--- config.mk ---
export PLATFORM = asap7
export DESIGN_NAME = neopixel_strip_ctrl_flat
export DESIGN_NICKNAME = d
export VERILOG_FILES = /design/src/rtl/neopixel_strip_ctrl_if.sv /design/src/rtl/neopixel_strip_ctrl.sv /design/src/flat_wrapper.sv
export SDC_FILE = /design/constraint.sdc
export NUM_CORES = 1
export LEC_CHECK = 0
export BUFFER_PORTS_ARGS = -buffer_cell BUFx2_ASAP7_75t_R
export CAP_MARGIN = 15
export CORE_ASPECT_RATIO = 0.75
export CORE_MARGIN = 1
export CORE_UTILIZATION = 54
export CORNER = TC
export DETAILED_ROUTE_END_ITERATION = 12
export HOLD_SLACK_MARGIN = 15.0
export PLACE_DENSITY = 0.74
export SYNTH_ARGS = -nofsm -noshare
export SYNTH_HDL_FRONTEND = slang
export SYNTH_SLANG_ARGS = --single-unit
--- constraint.sdc ---
# times in ps, capacitances in fF
create_clock -name CLK -period 720 [get_ports CLK]
set_clock_uncertainty 10 [all_clocks]
set_input_delay 144 -clock CLK [delete_from_list [all_inputs] [get_ports CLK]]
set_output_delay 144 -clock CLK [all_outputs]
set_load 10 [all_outputs]
--- src/rtl/neopixel_strip_ctrl_if.sv ---
// Host/serialiser signal bundle for neopixel_strip_ctrl.
// slave = the sequencer; master = everything around it (host logic plus writepixel).
interface neopixel_strip_ctrl_if #(
    parameter int NUM_PIXELS = 8
);
    localparam int ADDR_W = (NUM_PIXELS > 1) ? $clog2(NUM_PIXELS) : 1;

    logic              wr_en;
    logic [ADDR_W-1:0] wr_addr;
    logic [23:0]       wr_data;
    logic [7:0]        bright;
    logic              start;
    logic              busy;
    logic              done;
    logic              px_start;
    logic [7:0]        px_r;
    logic [7:0]        px_g;
    logic [7:0]        px_b;
    logic              px_busy;

    modport master (
        output wr_en, wr_addr, wr_data, bright, start, px_busy,
        input  busy, done, px_start, px_r, px_g, px_b
    );

    modport slave (
        input  wr_en, wr_addr, wr_data, bright, start, px_busy,
        output busy, done, px_start, px_r, px_g, px_b
    );
endinterface

--- src/rtl/neopixel_strip_ctrl.sv ---
// WS2812 frame sequencer: colour buffer, per-pixel handshake to writepixel, latch gap, done pulse.
// Optional NEOPIXEL_BRIGHTNESS_EN scales each channel by (bright+1)/256 in the FETCH stage.
module neopixel_strip_ctrl #(
    parameter int NUM_PIXELS = 8,
    parameter int CLK_HZ     = 12000000,
    parameter int LATCH_US   = 80
) (
    input  logic                 CLK,
    input  logic                 RST_N,
    neopixel_strip_ctrl_if.slave bus
);
    localparam int ADDR_W       = (NUM_PIXELS > 1) ? $clog2(NUM_PIXELS) : 1;
    localparam int LATCH_CYCLES = CLK_HZ / 1000000 * LATCH_US;
    localparam int CNT_W        = (LATCH_CYCLES > 1) ? $clog2(LATCH_CYCLES) : 1;

    typedef enum logic [2:0] {
        IDLE, LOAD, FETCH, ISSUE, WAIT_ACK, WAIT_DONE, LATCH
    } state_t;

    state_t            state, state_n;
    logic [ADDR_W-1:0] index, index_n;
    logic [CNT_W-1:0]  cnt, cnt_n;
    logic              busy_q, done_q, pxs_q;
    logic              done_n, pxs_n;
    logic [7:0]        px_r_q, px_g_q, px_b_q;
    logic [7:0]        r_n, g_n, b_n;
    logic [23:0]       rdata;
    logic [23:0]       mem [NUM_PIXELS];

    wire last_px  = (index == ADDR_W'(NUM_PIXELS - 1));
    wire last_cnt = (cnt == CNT_W'(LATCH_CYCLES - 1));

    always_comb begin
        state_n = state;
        index_n = index;
        cnt_n   = cnt;
        done_n  = 1'b0;
        pxs_n   = 1'b0;
        case (state)
            IDLE:      if (bus.start) begin
                           state_n = LOAD;
                           index_n = '0;
                       end
            LOAD:      state_n = FETCH;
            FETCH:     state_n = ISSUE;
            ISSUE:     if (!bus.px_busy) begin
                           pxs_n   = 1'b1;
                           state_n = WAIT_ACK;
                       end
            WAIT_ACK:  if (bus.px_busy) state_n = WAIT_DONE;
            // Compare before incrementing so index never wraps at NUM_PIXELS=2^ADDR_W.
            WAIT_DONE: if (!bus.px_busy) begin
                           if (last_px) begin
                               state_n = LATCH;
                               cnt_n   = '0;
                           end else begin
                               index_n = index + 1'b1;
                               state_n = LOAD;
                           end
                       end
            LATCH:     if (last_cnt) begin
                           state_n = IDLE;
                           done_n  = 1'b1;
                       end else begin
                           cnt_n = cnt + 1'b1;
                       end
            default:   state_n = IDLE;
        endcase
    end

    always_ff @(posedge CLK) begin
        if (!RST_N) begin
            state  <= IDLE;
            index  <= '0;
            cnt    <= '0;
            busy_q <= 1'b0;
            done_q <= 1'b0;
            pxs_q  <= 1'b0;
        end else begin
            state  <= state_n;
            index  <= index_n;
            cnt    <= cnt_n;
            busy_q <= (state_n != IDLE);
            done_q <= done_n;
            pxs_q  <= pxs_n;
        end
    end

    // Buffer is plain RAM: no reset, write-anytime, read issued from LOAD.
    always_ff @(posedge CLK) begin
        if (bus.wr_en && (int'(bus.wr_addr) < NUM_PIXELS))
            mem[bus.wr_addr] <= bus.wr_data;
        if (state == LOAD)
            rdata <= mem[index];
    end

`ifdef NEOPIXEL_BRIGHTNESS_EN
    function automatic logic [7:0] scale(input logic [7:0] c, input logic [7:0] b);
        logic [16:0] p;
        p = 17'(c) * 17'({1'b0, b} + 9'd1);
        return p[15:8];
    endfunction

    assign r_n = scale(rdata[23:16], bus.bright);
    assign g_n = scale(rdata[15:8],  bus.bright);
    assign b_n = scale(rdata[7:0],   bus.bright);
`else
    assign r_n = rdata[23:16];
    assign g_n = rdata[15:8];
    assign b_n = rdata[7:0];
`endif

    always_ff @(posedge CLK) begin
        if (!RST_N) begin
            px_r_q <= '0;
            px_g_q <= '0;
            px_b_q <= '0;
        end else if (state == FETCH) begin
            px_r_q <= r_n;
            px_g_q <= g_n;
            px_b_q <= b_n;
        end
    end

    assign bus.busy     = busy_q;
    assign bus.done     = done_q;
    assign bus.px_start = pxs_q;
    assign bus.px_r     = px_r_q;
    assign bus.px_g     = px_g_q;
    assign bus.px_b     = px_b_q;
endmodule

--- src/flat_wrapper.sv ---
// flat-port wrapper written by rule: the top's interface ports become plain ports
module neopixel_strip_ctrl_flat 
#(
    parameter int NUM_PIXELS = 8,
    parameter int CLK_HZ     = 12000000,
    parameter int LATCH_US   = 80
)
  (CLK, RST_N, bus_wr_en, bus_wr_addr, bus_wr_data, bus_bright, bus_start, bus_px_busy, bus_busy, bus_done, bus_px_start, bus_px_r, bus_px_g, bus_px_b);
  neopixel_strip_ctrl_if #(.NUM_PIXELS(NUM_PIXELS)) bus_i ();
  input  logic CLK;
  input  logic RST_N;
  input wire logic [$bits(bus_i.wr_en)-1:0] bus_wr_en;
  input wire logic [$bits(bus_i.wr_addr)-1:0] bus_wr_addr;
  input wire logic [$bits(bus_i.wr_data)-1:0] bus_wr_data;
  input wire logic [$bits(bus_i.bright)-1:0] bus_bright;
  input wire logic [$bits(bus_i.start)-1:0] bus_start;
  input wire logic [$bits(bus_i.px_busy)-1:0] bus_px_busy;
  output wire logic [$bits(bus_i.busy)-1:0] bus_busy;
  output wire logic [$bits(bus_i.done)-1:0] bus_done;
  output wire logic [$bits(bus_i.px_start)-1:0] bus_px_start;
  output wire logic [$bits(bus_i.px_r)-1:0] bus_px_r;
  output wire logic [$bits(bus_i.px_g)-1:0] bus_px_g;
  output wire logic [$bits(bus_i.px_b)-1:0] bus_px_b;
  assign bus_i.wr_en = bus_wr_en;
  assign bus_i.wr_addr = bus_wr_addr;
  assign bus_i.wr_data = bus_wr_data;
  assign bus_i.bright = bus_bright;
  assign bus_i.start = bus_start;
  assign bus_i.px_busy = bus_px_busy;
  assign bus_busy = bus_i.busy;
  assign bus_done = bus_i.done;
  assign bus_px_start = bus_i.px_start;
  assign bus_px_r = bus_i.px_r;
  assign bus_px_g = bus_i.px_g;
  assign bus_px_b = bus_i.px_b;
  neopixel_strip_ctrl #(.NUM_PIXELS(NUM_PIXELS), .CLK_HZ(CLK_HZ), .LATCH_US(LATCH_US)) u_core (.CLK(CLK), .RST_N(RST_N), .bus(bus_i));
endmodule
==> impl_metrics.ini, run 1 <==
[outcome]
outcome = finished clean

[sta]
max_slew_margin_pct = 17.8
setup_violations = 0
report.final.hold_viol_count = 0
period_share_pct = 63.1
grt_setup_unrepaired = false
layout_setup_ws_ps = 266
period_needed_ps = 454
finalMaxSlewViolations = 0
fmax_mhz = 2200
setup_tns_ps = 0
tightest_slew_ps = 263

[critical_path]
crit_chain = BUFx10 > NAND2x1 > OA211x2 > OR3x1 > AND5x1 > AO21x1
cp_slowest_stage_delay_ps = 128
crit_fanout = 88
crit_type = reg2reg
critPathTopFamily = flip-flops
endpoint_kind = flip-flop
crit_path_start_kind = flip-flop
crit_arrival_ps = 531
cp_slowest_cell = DFFHQNx3
path_buf_inv = 1
worst_ep_required_time_ps = 797

[route]
vias = 11000
vias_per_cell = 7.42
first_pass_iters = 4
wl_per_cell_um = 2.08
drc = 0
drt_iter0_drc = 346
wirelength_um = 3080
ant_nets = 0

[power]
p_leak_nw = 144
power_frac_seq_pct = 52.9
sw_frac_of_total_pct = 27.2
p_int_mw = 0.887
power.density_nw_per_um2 = 6950
switchingPower_mw = 0.332
clkPwrFrac_pct = 25.2
p_comb_share_pct = 21.9
vdd_ir_drop_max_mv = 2.35

[floorplanning]
die_x_um = 22.3
initial_core_util_pct = 54.6
ioPinCount = 67
core_um2 = 307
die_h_um = 17.3
dieArea_um2 = 386
placementRows = 56

[yosys]
synth_area_um2 = 168
synth_flop_cell = DFFHQNx1
yosysWarnings = 1
synthesis.nets = 1385
ys_seq_area_share_pct = 45.0
synthArstFlopShare_pct = 0
synth_area_per_cell_um2 = 0.125
synthDistinctLibCells = 31
synthCells = 1345
synth-seq-cells = 259

[cts]
cts_hold_buf = 0
h-tree-depth = 1
clkSinkCount = 259
cts.clk_slew.worst_paths_ps = 16
cts_resized = 0
cts_max_path_buffers = 3
post_cts.repair.setup_buffers = 0
clk_latency_ps = 102
cts_root_buf = BUFx4
cts_tree = done
numCtsBuffers = 29

[placement]
pre_cts_ws_ps = 302
dp_cells = 1429
port_buffers = 58
dp_hpwl_um = 1760
place.gp.congestion = 0.533

[cells_and_area]
fillers = 1608
antenna-diode-count = 0
fin_nets = 1388
drive_above_1_share_pct = 20.5
areaGrowthSynthToFinish_pct = 4.66
instances_no_fill = 1479

[global_routing]
grt_pass1_wl_um = 4840
grt-ovfl-total = 0
grt_max_degree = 89
grt_pass1_vias = 9631
grt_util_all_layers_pct = 9.48

[run]
maxCapViolCount = 0

[worst_hold_path]
hold_class = reg2reg
-- kinds of logic after synthesis --
group | after synthesis | synth area share, %
buffers and inverters | 272 | 9.16
and+or+nand+nor | 446 | 24.0
DFF | 259 | 45.0
AOI/OAI and AO/OA | 368 | 21.8
-- cell type report --
type	instances	area, µm²	share of cell area [%]
inverters	170	7.44	4.24
well taps	112	3.27	1.86
clock buffers	50	6.65	3.79
repair buffers	74	5.80	3.31
flip-flops and latches	259	75.6	43.0
multi-input cells	814	76.8	43.8
-- metrics by stage --
step | utilization (%) | hold slack (ps) | total power [mW] | instance area (µm²)
2_1_floorplan | - | 53.6 | 0.890 | 168
6_report | 57.2 | 55.3 | 1.22 | 176
3_3_place_gp | 55.0 | 55.0 | 0.921 | 169
3_5_place_dp | 55.0 | 55.2 | 0.924 | 169
5_1_grt | 57.2 | 56.8 | 1.26 | 176
4_1_cts | 57.2 | 55.6 | 1.22 | 176
-- layout by cell type, fill, tap and decap left out, drive strengths merged --
cell and n:
NAND2 122, AO21 219, OR2 5, OAI21 5, OR5 1, AND5 24
BUF 124, AO32 3, OA211 122, DFFHQN 259, OA21 12, OR3 55
AND4 14, OR4 2, AND2 7, AO221 3, AO31 1, AO22 2
INV 170, AND3 18, AO33 1, NOR2 198
-- synth_stat cells, types with 3 or more instances --
library cell | n | share of area [%]
NOR2x1 | 198 | 10
INVx1 | 170 | 4.4
OAI21x1 | 5 | 0.35
AO21x1 | 219 | 11
BUFx2 | 90 | 3.9
AO32x1 | 3 | 0.21
AO221x1 | 3 | 0.26
OA211x2 | 122 | 8.5
BUFx6f | 4 | 0.35
OA21x2 | 12 | 0.73
OR2x2 | 3 | 0.16
DFFHQNx1 | 259 | 45
BUFx4f | 3 | 0.21
AND3x1 | 17 | 0.89
AND4x2 | 3 | 0.21
AND2x2 | 7 | 0.37
AND5x1 | 24 | 1.7
BUFx3 | 5 | 0.26
NAND2x1 | 122 | 6.4
OR3x1 | 53 | 2.8
AND4x1 | 11 | 0.67
-- power groups by stage --
stage	Clock (mW)	Sequential, mW	Combinational, mW
after floorplan	0	0.652	0.238
after global placement	0	0.658	0.262
after detailed placement	0	0.659	0.265
after CTS	0.311	0.646	0.267
after global routing	0.324	0.650	0.282
final	0.308	0.645	0.267
-- state kept, by name, summed over array words and instances (netlist names) --
register,count
u_core.bus.px_g,8
u_core.cnt,10
u_core.mem,192
u_core.bus.busy,1
u_core.bus.done,1
u_core.index,3
u_core.bus.px_r,8
u_core.state,3
u_core.rdata,24
u_core.bus.px_b,8
u_core.bus.px_start,1
-- tightest hold or removal path, cell delays in order (launching register included) --
cell and delay (ps):
DFFHQNx1 48, INVx1 10, AO21x1 21
-- per-layer routing --
metal	GRT usage, %	vias to the layer above	wire, µm
M7	0	-	0
M6	0	0	0
M5	1.77	0	80
M4	2.42	75	316
M3	17.1	552	1330
M2	25.2	5866	1350
M1	-	4474	-
-- path summary, 6_finish.rpt --
| path | cells past startpoint | endpoint | from | slack, ps |
|---|---|---|---|---|
| worst min register to register | 2 | u_core.rdata[10]$_DFFE_PP_ | u_core.rdata[10]$_DFFE_PP_ | 55 |
| worst min-delay path | 2 | u_core.rdata[10]$_DFFE_PP_ | u_core.rdata[10]$_DFFE_PP_ | 55 |
| worst max register to register | 6 | u_core.rdata[14]$_DFFE_PP_ | u_core.index[0]$_SDFFE_PN0P_ | 266 |
| worst max-delay path | 6 | u_core.rdata[14]$_DFFE_PP_ | u_core.index[0]$_SDFFE_PN0P_ | 266 |
(Power assumes the default switching activity.)
==> run 2, diff against run 1 <==
--- a/config.mk
+++ b/config.mk
@@ -13,7 +13,7 @@
 export CORNER = TC
 export DETAILED_ROUTE_END_ITERATION = 12
 export HOLD_SLACK_MARGIN = 15.0
-export PLACE_DENSITY = 0.74
+export PLACE_DENSITY = 0.77
 export SYNTH_ARGS = -nofsm -noshare
 export SYNTH_HDL_FRONTEND = slang
 export SYNTH_SLANG_ARGS = --single-unit
==> constraint.sdc (replaced) <==
# times in ps, capacitances in fF
create_clock -name CLK -period 390 [get_ports CLK]
set_clock_uncertainty 10 [all_clocks]
set_input_delay 78 -clock CLK [delete_from_list [all_inputs] [get_ports CLK]]
set_output_delay 78 -clock CLK [all_outputs]
set_load 10 [all_outputs]
==> impl_metrics.ini, run 2 (synthesis gave the netlist of run 1 again) <==
[cts]
cts_resized = 0
cts_root_buf = BUFx4
numCtsBuffers = 29
cts.clk_slew.worst_paths_ps = 16
post_cts.repair.setup_buffers = 0
h-tree-depth = 1
clk_latency_ps = 102
clkSinkCount = 259
cts_tree = done
cts_max_path_buffers = 3

[floorplanning]
core_um2 = 307
ioPinCount = 67
die_h_um = 17.3
die_x_um = 22.3
dieArea_um2 = 386
initial_core_util_pct = 54.6
placementRows = 56

[cells_and_area]
fin_nets = 1457
areaGrowthSynthToFinish_pct = 7.86
multi_input_area_um2 = 76.8
seqCellArea_um2 = 75.6
drive_above_1_share_pct = 24.1
mostFrequentLayoutCells = DFFHQNx1 (258), AO21x1 (219), NOR2x1 (198), INVx1 (170), BUFx2 (134)
regMostFlops = u_core.mem
largest_register_ffs = 192
antenna-diode-count = 0
final_common_cell = DFFHQNx1
largestRegisters = u_core.mem x192, u_core.rdata x24, u_core.cnt x10
fillers = 1603

[global_routing]
grt_pass1_wl_um = 4770
grt_max_degree = 78
grt-ovfl-total = 0
grt_pass1_vias = 9812
grt_util_all_layers_pct = 9.23

[outcome]
outcome = finished clean

[placement]
place.gp.congestion = 0.545
dp_hpwl_um = 1750
pre_cts_ws_ps = 73.4
port_buffers = 58

[critical_path]
r2r_slack_ps = 65
timing.rr.start = u_core.index[1]$_SDFFE_PN0P_
endpoint_kind = flip-flop
critPathTopFamily = flip-flops
cp_slowest_stage_delay_ps = 93
worst_ep_required_time_ps = 475
reg2reg_to = u_core.rdata[1]$_DFFE_PP_
cp_slowest_cell = DFFHQNx1
startpoint = u_core.index[1]$_SDFFE_PN0P_
crit_type = reg2reg
rr_worst_depth = 6
crit_path_start_kind = flip-flop
crit_fanout = 31
crit_arrival_ps = 411
crit_chain = INVx1 > BUFx3 > OA211x2 > OR3x1 > AND5x1 > AO21x1
path_buf_inv = 2

[route]
drt_iter0_drc = 312
vias_per_cell = 7.33
drc = 0
wl_per_cell_um = 1.96
first_pass_iters = 4
wirelength_um = 3030
ant_nets = 0
vias = 11300

[sta]
setup_tns_ps = 0
period_share_pct = 83.5
layout_setup_ws_ps = 64.5
finalMaxSlewViolations = 0
report.final.hold_viol_count = 0
period_needed_ps = 325
fmax_mhz = 3070
grt_setup_unrepaired = false
setup_violations = 0
max_slew_margin_pct = 45.3
tightest_slew_ps = 175

[power]
p_int_mw = 1.63
p_leak_nw = 151
sw_frac_of_total_pct = 27.3
vdd_ir_drop_max_mv = 4.15
switchingPower_mw = 0.613
p_comb_share_pct = 22.7
clkPwrFrac_pct = 24.4
power.density_nw_per_um2 = 12400
power_mw = 2.25
power_frac_seq_pct = 52.9

[worst_hold_path]
holdPathStages = 4
hold-path-endpoint = u_core.mem[3][20]$_DFFE_PP_
hold_class = in2reg
min_from = bus_wr_data[20]

[run]
maxCapViolCount = 0
run 2: power by group through the flow:
stage	clock, mW	combinational (mW)	sequential, mW
final	0.548	0.510	1.19
after floorplan	0	0.439	1.20
after detailed placement	0	0.495	1.21
after CTS	0.553	0.508	1.19
after global placement	0	0.491	1.21
after global routing	0.578	0.539	1.20
run 2: area by class of cell:
| type | instances | area share [%] |
|---|---|---|
| tap | 112 | 1.81 |
| sequential | 259 | 41.8 |
| timing repair buffer | 143 | 6.37 |
| multi-input combinational | 814 | 42.5 |
| clock buffer | 46 | 3.44 |
| clock inverter | 1 | 0.0403 |
| inverter | 170 | 4.11 |
run 2: worst max path at each step:
| stage | endpoint | slack, ps | cells past startpoint |
|---|---|---|---|
| 2_1_floorplan | u_core.cnt[5]$_SDFFE_PN0P_ | 113 | 7 |
| 3_3_place_gp | u_core.rdata[21]$_DFFE_PP_ | 73 | 6 |
| 3_5_place_dp | u_core.rdata[21]$_DFFE_PP_ | 73 | 6 |
| 4_1_cts | u_core.rdata[21]$_DFFE_PP_ | 68 | 6 |
| 5_1_grt | u_core.rdata[21]$_DFFE_PP_ | 55 | 6 |
| 6_report | u_core.rdata[1]$_DFFE_PP_ | 65 | 6 |
run 2: repair_timing:
action,CTS,global route
hold buffers,57,5
endpoints found under the hold margin,193,33
setup endpoints to repair,0,0
run 2: per-layer routing:
layer,vias to the layer above,global-route usage [%],wire (µm)
M1,4609,-,-
M7,-,0,0
M6,0,0,0
M2,6035,25.0,1320
M5,0,1.34,57
M3,618,16.5,1300
M4,70,2.51,346
run 2: worst register-to-register path: stages, from the launching register on:
cell      delay (ps)
DFFHQNx1          93
INVx1             26
BUFx3             46
OA211x2           61
OR3x1             32
AND5x1            29
AO21x1            23
run 2: through the flow:
stage	hold slack, ps	util [%]	std cells	instance area (µm²)
finish	25.1	58.9	1545	181
global route	19.3	58.9	1545	181
CTS	15.1	58.8	1540	181
detailed placement	55.3	55.4	1436	170
global placement	54.9	55.4	1436	170
floorplan	53.6	-	1345	168
